[src/rtl/multicycle_controller.sv]
// -----------------------------------------------------------------------------
// multicycle_controller
//
// Control FSM for a shared multicycle MIPS datapath (PC, IR, register file,
// ALU, unified single-port memory). It sequences lw, sw, beq and R-type
// instructions and drives every datapath enable and mux select each cycle.
// Memory accesses stall on a single-port ready handshake.
//
// Ports
//   clk            in   rising-edge clock
//   reset          in   asynchronous, active-high reset
//   instr[31:0]    in   IR contents; only the opcode [31:26] is decoded
//   zero           in   ALU zero flag (the datapath does the beq gating)
//   mem_ready      in   memory completes the current access this cycle
//   mem_read       out  memory read request
//   mem_write      out  memory write request
//   iord           out  memory address select: 0=PC, 1=ALUOut
//   ir_write       out  load IR
//   pc_write       out  unconditional PC load
//   pc_write_cond  out  PC load qualified by zero (beq)
//   pc_src         out  PC source: 0=ALU result, 1=ALUOut
//   reg_write      out  register file write enable
//   reg_dst        out  write register select: 0=rt, 1=rd
//   mem_to_reg     out  write data select: 0=ALUOut, 1=MDR
//   alu_src_a      out  ALU A select: 0=PC, 1=regA
//   alu_src_b[1:0] out  ALU B select: 00=regB 01=4 10=imm 11=imm<<2
//   alu_op[1:0]    out  ALU op: 00=add 01=sub 10=funct-decoded
//   instr_done     out  pulse in the final cycle of each instruction
//   illegal_op     out  pulse in DECODE for an unsupported opcode
// -----------------------------------------------------------------------------
module multicycle_controller #(
   parameter int STATE_W = 4
) (
   input  logic        clk,
   input  logic        reset,
   input  logic [31:0] instr,
   input  logic        zero,
   input  logic        mem_ready,
   output logic        mem_read,
   output logic        mem_write,
   output logic        iord,
   output logic        ir_write,
   output logic        pc_write,
   output logic        pc_write_cond,
   output logic        pc_src,
   output logic        reg_write,
   output logic        reg_dst,
   output logic        mem_to_reg,
   output logic        alu_src_a,
   output logic [1:0]  alu_src_b,
   output logic [1:0]  alu_op,
   output logic        instr_done,
   output logic        illegal_op
);

   localparam logic [5:0] OP_RTYPE = 6'b000000;
   localparam logic [5:0] OP_LW    = 6'b100011;
   localparam logic [5:0] OP_SW    = 6'b101011;
   localparam logic [5:0] OP_BEQ   = 6'b000100;

   localparam logic [1:0] SRCB_REGB  = 2'b00;
   localparam logic [1:0] SRCB_FOUR  = 2'b01;
   localparam logic [1:0] SRCB_IMM   = 2'b10;
   localparam logic [1:0] SRCB_IMMSH = 2'b11;

   localparam logic [1:0] ALU_ADD   = 2'b00;
   localparam logic [1:0] ALU_SUB   = 2'b01;
   localparam logic [1:0] ALU_FUNCT = 2'b10;

   typedef enum logic [STATE_W-1:0] {
      S_IDLE,
      S_FETCH,
      S_DECODE,
      S_MEMADR,
      S_MEMRD,
      S_MEMWB,
      S_MEMWR,
      S_EXEC,
      S_ALUWB,
      S_BRANCH
   } state_t;

   state_t     state_q;
   state_t     state_d;
   logic [5:0] opcode;

   // Only the opcode is decoded; zero is consumed by the datapath's PC enable.
   logic unused_inputs;
   assign unused_inputs = ^{instr[25:0], zero};

   assign opcode = instr[31:26];

   // NOTE: state is the only flop; non-blocking assignment keeps the register
   // update race-free, and the asynchronous reset drops it to IDLE at once so
   // every state-decoded output falls to 0 without waiting for an edge.
   always_ff @(posedge clk or posedge reset) begin
      if (reset) begin
         state_q <= S_IDLE;
      end else begin
         state_q <= state_d;
      end
   end

   // NOTE: every output and state_d gets a default before the case so no path
   // leaves a signal unassigned, which would otherwise infer a latch.
   always_comb begin
      state_d       = state_q;
      mem_read      = 1'b0;
      mem_write     = 1'b0;
      iord          = 1'b0;
      ir_write      = 1'b0;
      pc_write      = 1'b0;
      pc_write_cond = 1'b0;
      pc_src        = 1'b0;
      reg_write     = 1'b0;
      reg_dst       = 1'b0;
      mem_to_reg    = 1'b0;
      alu_src_a     = 1'b0;
      alu_src_b     = SRCB_REGB;
      alu_op        = ALU_ADD;
      instr_done    = 1'b0;
      illegal_op    = 1'b0;

      case (state_q)
         S_IDLE: begin
            state_d = S_FETCH;
         end

         // PC+4 is computed every fetch cycle, but IR and PC load only in the
         // cycle the memory returns the instruction.
         S_FETCH: begin
            mem_read  = 1'b1;
            iord      = 1'b0;
            alu_src_a = 1'b0;
            alu_src_b = SRCB_FOUR;
            alu_op    = ALU_ADD;
            if (mem_ready) begin
               ir_write = 1'b1;
               pc_write = 1'b1;
               pc_src   = 1'b0;
               state_d  = S_DECODE;
            end
         end

         // Speculatively compute the branch target into ALUOut.
         S_DECODE: begin
            alu_src_a = 1'b0;
            alu_src_b = SRCB_IMMSH;
            alu_op    = ALU_ADD;
            case (opcode)
               OP_LW, OP_SW: state_d = S_MEMADR;
               OP_RTYPE:     state_d = S_EXEC;
               OP_BEQ:       state_d = S_BRANCH;
               default: begin
                  illegal_op = 1'b1;
                  state_d    = S_FETCH;
               end
            endcase
         end

         S_MEMADR: begin
            alu_src_a = 1'b1;
            alu_src_b = SRCB_IMM;
            alu_op    = ALU_ADD;
            // IR is frozen after FETCH, so only lw/sw can arrive here; the
            // fallback just keeps the machine from wedging.
            if (opcode == OP_LW) begin
               state_d = S_MEMRD;
            end else if (opcode == OP_SW) begin
               state_d = S_MEMWR;
            end else begin
               state_d = S_FETCH;
            end
         end

         S_MEMRD: begin
            mem_read = 1'b1;
            iord     = 1'b1;
            if (mem_ready) begin
               state_d = S_MEMWB;
            end
         end

         S_MEMWB: begin
            reg_write  = 1'b1;
            reg_dst    = 1'b0;
            mem_to_reg = 1'b1;
            instr_done = 1'b1;
            state_d    = S_FETCH;
         end

         // The store retires in the same cycle the memory accepts it.
         S_MEMWR: begin
            mem_write = 1'b1;
            iord      = 1'b1;
            if (mem_ready) begin
               instr_done = 1'b1;
               state_d    = S_FETCH;
            end
         end

         S_EXEC: begin
            alu_src_a = 1'b1;
            alu_src_b = SRCB_REGB;
            alu_op    = ALU_FUNCT;
            state_d   = S_ALUWB;
         end

         S_ALUWB: begin
            reg_write  = 1'b1;
            reg_dst    = 1'b1;
            mem_to_reg = 1'b0;
            instr_done = 1'b1;
            state_d    = S_FETCH;
         end

         // The datapath forms pc_en = pc_write | (pc_write_cond & zero).
         S_BRANCH: begin
            alu_src_a     = 1'b1;
            alu_src_b     = SRCB_REGB;
            alu_op        = ALU_SUB;
            pc_write_cond = 1'b1;
            pc_src        = 1'b1;
            instr_done    = 1'b1;
            state_d       = S_FETCH;
         end

         // Unused encodings: outputs stay at their 0 defaults, recover to IDLE.
         default: begin
            state_d = S_IDLE;
         end
      endcase
   end

endmodule

[config.mk]
export PLATFORM = asap7
export DESIGN_NAME = multicycle_controller
export DESIGN_NICKNAME = d
export VERILOG_FILES = /design/src/rtl/multicycle_controller.sv
export SDC_FILE = /design/constraint.sdc
export NUM_CORES = 1
export LEC_CHECK = 0
export BUFFER_PORTS_ARGS = -buffer_cell BUFx2_ASAP7_75t_R
export CAP_MARGIN = 20
export CELL_PAD_IN_SITES_DETAIL_PLACEMENT = 1
export CELL_PAD_IN_SITES_GLOBAL_PLACEMENT = 1
export CORE_MARGIN = 2
export CORE_UTILIZATION = 28
export CORNER = TC
export CTS_CLUSTER_DIAMETER = 40
export DETAILED_ROUTE_END_ITERATION = 6
export PLACE_DENSITY = 0.87
export SLEW_MARGIN = 20
export SYNTH_ARGS = -nofsm -noshare
export SYNTH_HDL_FRONTEND = slang
export SYNTH_SLANG_ARGS = --single-unit
[constraint.sdc]
# times in ps, capacitances in fF
create_clock -name clk -period 530 [get_ports clk]
set_clock_uncertainty 5 [all_clocks]
set_input_delay 26.5 -clock clk [delete_from_list [all_inputs] [get_ports clk]]
set_output_delay 26.5 -clock clk [all_outputs]
set_load 10 [all_outputs]
# --- Word level (Yosys, flattened, before mapping) ---
# Cells that the tools add are included.
word_totals:
  out_inout_bits: 17
  word_cells: 49
  in_bits: 36
  memories: 0
  latchBits: 0
  mem_bits_rw: 0
  ff_bits: 4
  mem_bits_ro: 0
op_classes:
  n_eq_ne: 15
  n_shift: 0
  n_bitwise: 0
  n_mux: 22
  n_div: 0
  n_reduce_logical: 11
  magnitude_cmp: 0
  n_addsub: 0
  multipliers: 0
ops:
  columns: ["operator", "count"]
  rows:
  - ["one-hot mux 4 bit (7 select lines)", 1]
  - ["== test 4 x 3 -> 1 bit (second input constant)", 4]
  - ["== test 6 bit (second input constant)", 2]
  - ["two-way mux 1 bit", 12]
  - ["two-way mux 4 bit", 3]
  - ["one-hot mux 4 bit (3 select lines)", 1]
  - ["== test 4 x 2 -> 1 bit (second input constant)", 2]
  - ["== test 4 bit (second input constant)", 2]
  - ["OR reduction 2 bit", 4]
  - ["OR reduction 4 bit", 2]
  - ["== test 6 x 3 -> 1 bit (second input constant)", 1]
  - ["logical NOT 6 bit", 1]
  - ["two-way mux 3 bit", 2]
  - ["!= test 2 bit (second input constant)", 3]
  - ["one-hot mux 2 bit (3 select lines)", 1]
  - ["OR reduction 3 bit", 2]
  - ["== test 4 x 1 -> 1 bit (second input constant)", 1]
  - ["logical NOT 4 bit", 1]
  - ["one-hot mux 2 bit (2 select lines)", 1]
  - ["AND reduction 3 bit", 1]
  - ["one-hot mux 1 bit (2 select lines)", 1]

# --- Longest topological paths before layout ---
# Gate-level depths: netlist of run 1.
depth:
  depth_word: 4
  mapped_depth: 6
  mapped_depth_nobuf: 4

# --- Worst setup path after synthesis of run 1 ---
# Ideal clock, no wire load.
synth_timing:
  kind: "flip-flop to output port"
  startpoint: "reg state_q[1]"
  endpoint: "out reg_write"
  t_required_ps: 498.5
  n_path_buf: 1
  path_stages_with_launch: 5
  t_arrival_ps: 246.4
  setup_slack_ps: 252.1
  cell_sequence: "DFFASRHQNx1 BUFx6f AND2x2 AND3x1 AO21x1"
synth_between:
  elab_chain_cells: 3
  word_cells_on_any_way: 4
  cone_classes: "eq/ne (2); mux (1); reduce/logical (1)"
synth_rtl:
  columns: ["item", "line", "text"]
  rows:
  - ["start: declaration", "83", "state_t state_q;"]
  - ["start signal: assignment", "100", "state_q <= state_d;"]
  - ["== test 4 bit / == test 4 x 3 -> 1 bit (equally long branches)", "124", "case (state_q)"]
  - ["OR reduction 2 bit (no line) (*)", null, null]
  - ["two-way mux 1 bit (*)", "124", null]
  - ["end: declaration", "46", "output logic reg_write,"]
# Mark *: on every way between the ends. The rest lies on a longest branch, timed or not.

# --- Worst setup path after layout of run 1 ---
layout_timing:
  startpoint: "reg state_q[1]"
  endpoint: "out alu_src_b[0]"
layout_between:
  elab_chain_cells: 2
  word_cells_on_any_way: 4
  cone_classes: "eq/ne (3); mux (1)"
layout_rtl:
  columns: ["item", "line", "text"]
  rows:
  - ["== test 4 x 2 -> 1 bit / == test 4 x 1 -> 1 bit (equally long branches)", "124", null]
  - ["one-hot mux 2 bit (3 select lines) (*)", "124", null]
  - ["end: declaration", "50", "output logic [1:0] alu_src_b,"]
# Marked as above.

==> results of run 1 <==
[metal layers]
layer	up-vias	GRT usage	part of all wire
M1	287	-	-
M2	370	0.0726	0.43
M3	52	0.0591	0.43
M4	8	0.0136	0.098
M5	0	0.0161	0.040
M6	0	0	0
M7	-	0	0
[metrics by stage]
step | std cells | hold WS, ps | total power, W
floorplan | 73 | 8.95 | 0.000131
global placement | 126 | 26.7 | 0.000142
detailed placement | 126 | 28.3 | 0.000144
CTS | 130 | 8.52 | 0.000154
global route | 130 | 9.20 | 0.000158
finish | 130 | 8.22 | 0.000152
[critical path, cell delays in order, from the launching register on]
cell and delay, ps:
DFFASRHQNx1 95, INVx1 44, AND4x1 48, OR2x4 33, BUFx2 36
[Yosys cell counts]
| cell type | instances |
|---|---|
| AND4x1 | 3 |
| AND4x2 | 1 |
| BUFx2 | 3 |
| BUFx6f | 4 |
| OA222x2 | 1 |
| OR4x1 | 1 |
| AND2x2 | 9 |
| OR2x4 | 1 |
| INVx2 | 1 |
| AO21x1 | 5 |
| OR2x2 | 1 |
| AOI21x1 | 1 |
| NOR2x1 | 7 |
| AND3x1 | 6 |
| NAND2x1 | 1 |
| OA33x2 | 2 |
| TIEHIx1 | 1 |
| OA21x2 | 3 |
| DFFASRHQNx1 | 4 |
| AND5x1 | 2 |
| INVx4 | 1 |
| AO32x1 | 2 |
| INVx1 | 7 |
| BUFx3 | 1 |
| OR3x1 | 1 |
| NOR3x1 | 1 |
[worst paths after layout]
path | startpoint | endpoint | slack [ps] | cells after the start
setup / recovery | state_q[1] | alu_src_b[0] | 204 | 4
setup reg to reg | state_q[1] | state_q[2] | 262 | 4
max in group asynchronous | reset | state_q[1] | 498 | 3
hold reg to reg | state_q[3] | state_q[0] | 106 | 1
hold / removal | reset | state_q[3] | 8 | 3
min in group clk | instr[28] | state_q[3] | 16 | 2
[power by group]
| group | internal, W | switching, W |
|---|---|---|
| sequential | 0.0000131 | 0.0000114 |
| clock | 0.00000568 | 0.00000356 |
| combinational | 0.0000420 | 0.0000767 |
[cell type report]
class	count	area [um2]	share of cell area
Sequential cell	4	1.52	0.150
Tie cell	4	0.175	0.0173
Tap cell	36	1.05	0.104
Clock buffer	3	0.219	0.0217
Inverter	9	0.452	0.0448
Timing Repair Buffer	26	1.90	0.188
Multi-Input combinational cell	48	4.78	0.474
[kinds of logic (layout without fill, tap and decap cells)]
kind of cell	after synthesis	after routing	synth area share
compound gates	14	14	0.203
buf+inv	17	38	0.175
flops	4	4	0.197
other cells	1	4	0.00569
simple gates	34	34	0.419
==> metrics.txt, run 1 <==
DIE AREA between 80 and 90 um2; Slew Limit Headroom 0.688; Avg Cell Area, Syn 0.110 um2; initial detailed-routing violation count 3; period utilisation layout 0.615; Skew-Pair Late Insertion Delay approximately 35 ps; Area Overhead vs Synth 31.3%; total leakage power around 8 nW; RSZ-0062 raised after global routing false; Design Area, Final roughly 10 um2; final hold viol count 0; cts bufs inserted 3; crit path max fanout 12; total global-route track usage 0.0330; CTS clock-pin slew for the worst setup and hold paths between 10 and 15 ps; nets@finish 132; Worst EP required ~500 ps; top flop regs state_q x4; largest net degree at the start of global routing 13; Yosys top cell area share 0.197; clock buffer depth 2; PnR worst setup slack roughly 200 ps; min Tclk post-route between 300 and 400 ps; first-pass GRT wire length between 300 and 400 um; hpwl dp approximately 190 um; status finished clean; commonest cells after routing, fill and taps aside BUFx2, AND2x2, INVx1, NOR2x1, AND3x1; antenna-violating nets left 0; DRT M2 WL 97 um; # fillers between 150 and 200; Worst IR Drop VDD around 0.0047 V; Final Setup Violations 0; Core ar. 25.2 um2; IO Port Bufs 25; Most flops, register state_q; max_cap viols 0; vias 717; worst-margin pin slew approximately 100 ps; Clock Tree Root BUFx2; Peak Freq 3.07 GHz; initial core utilization 0.305; Gate Count Post-Synth 70; commonest non-fill, non-tap cell in the layout BUFx2; sequential area share after synthesis 0.197; Core Rows 18; WL M4 between 20 and 25 um; Placement Setup Slack approximately 240 ps; Seq cells post-synth 4; max-slew violation count 0; DRC viols 0; post-synth cell types 26; Setup crit end kind output pin; WL M3 roughly 96 um; H-tree depth 1; CP Launch Type flop; via/cell ratio between 5 and 6; area of the mapped netlist 7.68 um2; routed wire length 225 um; ranking of synthesized cells by area DFFASRHQNx1, AND2x2, NOR2x1, BUFx6f, AND3x1; average wire per standard cell ~1.7 um; io pins between 50 and 60; CTS tree built; vias in the first global route ~730; max reg flops 4; share of cells above drive strength 1 0.521; # clock sinks 4; die outline height between 9 and 10 um; gpl congestion around 0.47; hold crit path type input pin to asynchronous set/reset pin; Setup TNS 0 ps; Post CTS Setup Buffer Count 0; cts hold-fix bufs 1; First-pass DRT Iterations 3; diode count 0; crit path kind flop to output pin; post-cts resize count 0; GRT Residual Overflow 0; fin util 0.400; cell taking the most area after synthesis DFFASRHQNx1; Critical Path AT between 200 and 300 ps; cell area power density roughly 15000 nW/um2; Die Wd just over 9 um; Area after DPL 9.80 um2; Yosys warnings 1
Power figures use the tool's default switching activity.
==> run 2, diff against run 1 <==
--- a/config.mk
+++ b/config.mk
@@ -5,16 +5,18 @@
 export SDC_FILE = /design/constraint.sdc
 export NUM_CORES = 1
 export LEC_CHECK = 0
+export ABC_AREA = 1
 export BUFFER_PORTS_ARGS = -buffer_cell BUFx2_ASAP7_75t_R
 export CAP_MARGIN = 20
 export CELL_PAD_IN_SITES_DETAIL_PLACEMENT = 1
 export CELL_PAD_IN_SITES_GLOBAL_PLACEMENT = 1
+export CORE_ASPECT_RATIO = 2
 export CORE_MARGIN = 2
-export CORE_UTILIZATION = 28
+export CORE_UTILIZATION = 24
 export CORNER = TC
 export CTS_CLUSTER_DIAMETER = 40
 export DETAILED_ROUTE_END_ITERATION = 6
-export PLACE_DENSITY = 0.87
+export PLACE_DENSITY = 0.79
 export SLEW_MARGIN = 20
 export SYNTH_ARGS = -nofsm -noshare
 export SYNTH_HDL_FRONTEND = slang
==> constraint.sdc (replaced) <==
# times in ps, capacitances in fF
create_clock -name clk -period 280 [get_ports clk]
set_clock_uncertainty 5 [all_clocks]
set_input_delay 14 -clock clk [delete_from_list [all_inputs] [get_ports clk]]
set_output_delay 14 -clock clk [all_outputs]
set_load 10 [all_outputs]
==> metrics.txt, run 2 <==
period utilisation layout 0.962; Setup crit end kind output pin; top flop regs state_q x4; average wire per standard cell 1.24 um (-28%); CP Launch Point state_q[2]; cell taking the most area after synthesis DFFASRHQNx1; antenna-violating nets left 0 (unchanged); Async SR Flop Fraction 1.00 (unchanged); Hold Crit Start mem_ready; area of the mapped netlist 7.98 um2 (+3.8%); diode count 0 (unchanged); crit path max fanout 4 (-8); H-tree depth 1 (unchanged); Area Overhead vs Synth 55.8%; Seq cells post-synth 4 (unchanged); Avg Cell Area, Syn 0.108 um2 (-1.8%); IO Port Bufs 25 (unchanged); worst-margin pin slew 58.0 ps (-41.9 ps); GRT Residual Overflow 0 (unchanged); Area after DPL 11.4 um2 (+16%); Yosys warnings 1 (unchanged); gpl congestion 0.502 (+7.8%); most frequent cells after synthesis NAND2x1, NOR2x1, INVx1, AND2x2, AOI21x1; Peak Freq approximately 3.7 GHz; hold path cells 4; share of cells above drive strength 1 0.473 (-0.0485); post-synthesis xor/xnor area fraction 0 (unchanged); Placement Setup Slack 25.3 ps (-216 ps); via/cell ratio 3.93 (-29%); initial detailed-routing violation count 9 (+6); final hold viol count 0 (unchanged); sequential area share after synthesis 0.190 (-0.00722); Slew Limit Headroom 0.819 (+0.131); DIE AREA 98.1 um2 (+15%); min Tclk post-route between 200 and 300 ps; main combinational cell family by area after synthesis simple AND/OR/NAND/NOR gates; nets@finish 148 (+12%); CTS clock-pin slew for the worst setup and hold paths 9 ps (about the same); DRC viols 0 (unchanged); Die Wd 8.08 um (-13%); Design Area, Final 12.4 um2 (+23%); status finished clean; largest net degree at the start of global routing 6 (-7); cts bufs inserted 3 (unchanged); simple-gate share of the synthesized area 0.543 (+0.124); total leakage power 9.65 nW (+20%); die outline height 12.2 um (+32%); CTS tree built; Register-to-Register Path Depth 6 (+2); cell area power density 23900 nW/um2 (+59%); dominant synthesized flop cell DFFASRHQNx1; routed wire length 208 um (-7.6%); Worst IR Drop VDD 0.00403 V (-14%); commonest cells after routing, fill and taps aside BUFx2, NAND2x1, NOR2x1; post-synth cell types 19 (-27%); area share of fa/ha/maj cells after synthesis 0 (unchanged); max_cap viols 0 (unchanged); Gate Count Post-Synth 74 (+5.7%); Most flops, register state_q; initial core utilization 0.255 (-0.0501); first-pass GRT wire length 340 um (-8.4%); vias in the first global route 742 (+1.4%); CP Launch Type flop; Critical Path AT 250 ps (-44 ps); Clock Tree Root BUFx2; hpwl dp 196 um (+2.0%); max-slew violation count 0 (unchanged); hold crit path type input pin to flop; R2R Path Start state_q[3]; clock buffer depth 2 (unchanged); Yosys top cell area share 0.190 (-0.00722); max reg flops 4 (unchanged); PnR worst setup slack 10.7 ps (-193 ps); most numerous cell in the Yosys netlist NAND2x1; io pins 53 (unchanged); # clock sinks 4 (unchanged); Worst EP required 261 ps (-237 ps); RSZ-0062 raised after global routing false; Core ar. 31.3 um2 (+24%); ranking of synthesized cells by area DFFASRHQNx1, NAND2x1, NOR2x1, AOI21x1, NAND2x2; total global-route track usage 0.0274 (-0.00561); Core Rows 29 (+11); vias 660 (-7.9%); First-pass DRT Iterations 2 (-1); commonest non-fill, non-tap cell in the layout BUFx2; Skew-Pair Late Insertion Delay 34 ps (about the same); Final Setup Violations 0 (unchanged); crit path kind flop to output pin; Compound-Gate Fraction of Synth Area 0.152 (-0.0513)
[run 2: cell type report]
cell class	instances	area (um2)
tie cells	4	0.175
inverters	13	0.656
well taps	58	1.69
clock buffers	3	0.219
flip-flops and latches	4	1.52
repair buffers	33	2.62
fillers	241	18.9
multi-input cells	53	5.54
[run 2: final timing paths]
check                             end  slack [ps]
setup / recovery           illegal_op          11
hold / removal             state_q[1]          11
setup reg to reg           state_q[1]          43
hold reg to reg            state_q[2]          85
max in group asynchronous  state_q[0]         244
min in group asynchronous  state_q[2]          13
[run 2: power by group]
| part | switching (W) | internal (W) | total, W |
|---|---|---|---|
| Clock | 0.00000624 | 0.0000107 | 0.0000170 |
| Combinational | 0.000171 | 0.0000788 | 0.000250 |
| Sequential | 0.00000662 | 0.0000243 | 0.0000309 |
| Total | 0.000184 | 0.000114 | 0.000297 |
[run 2: worst max-delay path, cell delays in order, from the launching register on]
cell	delay (ps)
DFFASRHQNx1	56
BUFx6f	23
NAND2x2	14
NOR2x2	17
NAND2x2	16
INVx1	17
AND4x1	32
BUFx2	38
[run 2: repair_timing]
item                                    CTS  global route
pin swaps                                 0             1
setup buffers                             4             2
endpoints found under the setup margin    3             2
hold buffers                              2             0
endpoints found under the hold margin     4             0
resized for setup                         0             1
[run 2: routing by layer]
layer / up-vias / GRT usage / wire, um
M3: 31 / 0.0676 / 122
M7: - / 0 / 0
M1: 292 / - / -
M6: 0 / 0 / 0
M2: 324 / 0.0327 / 49
M5: 0 / 0.0172 / 12
M4: 13 / 0.0143 / 23
[run 2: per-stage QoR]
stage / utilization / total power, W / cells / TNS (ps) / hold slack [ps]
after floorplan: - / 0.000224 / 77 / 0 / -3.55
after global placement: 0.364 / 0.000262 / 157 / 0 / 14.8
after CTS: 0.391 / 0.000294 / 166 / -0.685 / 11.1
after global routing: 0.397 / 0.000310 / 168 / 0 / 13.0
after detailed placement: 0.364 / 0.000264 / 157 / 0 / 15.2
final: 0.397 / 0.000297 / 168 / 0 / 10.9
[run 2: logic make-up after synthesis]
group           count (synthesis)
compound gates                 11
buf+inv                        16
flops                           4
other cells                     1
simple gates                   42
==> run 3, diff against run 2 <==
==> constraint.sdc (replaced) <==
# times in ps, capacitances in fF
create_clock -name clk -period 280 [get_ports clk]
set_clock_uncertainty 5 [all_clocks]
set_input_delay 14 -clock clk [delete_from_list [all_inputs] [get_ports clk]]
set_output_delay 14 -clock clk [all_outputs]
set_load 5 [all_outputs]
==> metrics.txt, run 3 (synthesis gave the netlist of run 2 again) <==
worst-margin pin slew 60.1 ps (+2.05 ps); antenna-violating nets left 0 (unchanged); GRT Residual Overflow 0 (unchanged); Peak Freq 3.76 GHz (+1.1%); M2 global-route usage 0.0323 (-0.000355); GRT Max-Usage Layer M3; cts bufs inserted 3 (unchanged); Worst IR Drop VDD 0.00333 V (-17%); Setup TNS 0 ps (unchanged); IO Port Bufs 25 (unchanged); initial detailed-routing violation count 9 (unchanged); Critical Path AT 247 ps (-3 ps); diode count 0 (unchanged); final hold viol count 0 (unchanged); vias 660 (unchanged); cells along the critical path BUFx3 -> NOR2x1 -> NAND2x1 -> NAND3x1 -> AO21x1 -> BUFx2; # clock sinks 4 (unchanged); first-pass GRT wire length 337 um (-0.88%); max reg flops 4 (unchanged); initial core utilization 0.255 (unchanged); routed wire length 208 um (unchanged); Final Instance Count excl. Fillers 167 (-0.60%); commonest non-fill, non-tap cell in the layout BUFx2; Core ar. 31.3 um2 (unchanged); Skew-Pair Late Insertion Delay 34 ps (about the same); cell area power density 20200 nW/um2 (-16%); io pins 53 (unchanged); GRT M4 Usage 0.0143 (unchanged); First-pass DRT Iterations 2 (unchanged); total leakage power 9.49 nW (-1.6%); Crit-path slowest cell DFFASRHQNx1; Area Overhead vs Synth 54.5%; crit path max fanout 3 (-1); vias in the first global route 738 (-0.54%); M3 global-route usage 0.0667 (-0.000914); via/cell ratio 3.95 (+0.60%); R2R Setup Slk 43 ps (about the same); clock buffer depth 2 (unchanged); CTS tree built; Slew Limit Headroom 0.812 (-0.00642); top flop regs state_q x4; average wire per standard cell 1.25 um (+0.60%); RSZ-0062 raised after global routing false; Setup crit end kind output pin; die outline height 12.2 um (unchanged); crit path kind flop to output pin; Clock Tree Root BUFx2; DIE AREA 98.1 um2 (unchanged); hold crit path type input pin to flop; Die Wd 8.08 um (unchanged); max_cap viols 0 (unchanged); Largest stage delay, worst path 72 ps (+15 ps); H-tree depth 1 (unchanged); DRC viols 0 (unchanged); share of cells above drive strength 1 0.468 (-0.00484); hpwl dp 196 um (unchanged); largest net degree at the start of global routing 6 (unchanged); period utilisation layout 0.951 (-0.0105); Buf/Inv on CP 2 (-1); gpl congestion 0.502 (unchanged); final hold slack 10.9 ps (-0.000300 ps); Core Rows 29 (unchanged); status finished clean; CP Launch Type flop; CTS clock-pin slew for the worst setup and hold paths 9 ps (about the same); Final Setup Violations 0 (unchanged); max-slew violation count 0 (unchanged); Most flops, register state_q; min Tclk post-route 266 ps (-2.95 ps); DP Cell Count 157 (unchanged); delay-heaviest family, CP flip-flops; post-cts resize count 0 (unchanged); nets@finish 147 (-0.68%); total global-route track usage 0.0271 (-0.000280); commonest cells after routing, fill and taps aside BUFx2, NAND2x1, NOR2x1; Worst EP required 261 ps (about the same)
run 3: changes by cell type in the layout (fill, tap and decap cells not counted):
cell / change
BUFx2: +1
BUFx3: -2
run 3: area by class of cell:
cell class,count,area [um2]
fill,240,19.0
multi-input combinational,53,5.54
timing repair buffer,32,2.52
tap,58,1.69
sequential,4,1.52
inverter,13,0.656
clock buffer,3,0.219
tie,4,0.175
run 3: final timing paths:
kind                       depth (start not counted)    endpoint       start
min                                                4  state_q[1]   mem_ready
max in group asynchronous                          4  state_q[0]       reset
max                                                6  instr_done  state_q[3]
min in group asynchronous                          4  state_q[2]       reset
max reg2reg                                        6  state_q[1]  state_q[3]
min reg2reg                                        3  state_q[2]  state_q[2]
run 3: stage by stage:
stage                     setup slack (ps)  cell area [um2]  total power, W  utilization
after floorplan                       39.3             8.11        0.000180            -
after global placement                31.3             11.4        0.000217        0.364
after detailed placement              30.4             11.4        0.000219        0.364
after CTS                             4.07             12.1        0.000246        0.386
after global routing                  2.41             12.3        0.000261        0.394
final                                 13.7             12.3        0.000249        0.394
run 3: repair_timing:
| item | in CTS | in global routing |
|---|---|---|
| endpoints found under the hold margin | 4 | 0 |
| setup buffers | 3 | 2 |
| setup endpoints to repair | 2 | 2 |
| hold buffers | 2 | 0 |
run 3: power by group:
part,internal (W),switching [W]
sequential,0.0000243,0.00000697
clock,0.0000107,0.00000624
combinational,0.0000752,0.000126
run 3: tightest hold or removal path, cell delays in order:
cell and delay, ps:
BUFx2 19, OAI21x1 10, AOI21x1 10, AOI21x1 10
run 3: routing by layer:
layer	vias to the layer above	wire length [um]
M7	-	0
M6	0	0
M5	0	13
M4	13	23
M3	33	120
M2	324	49
M1	290	-
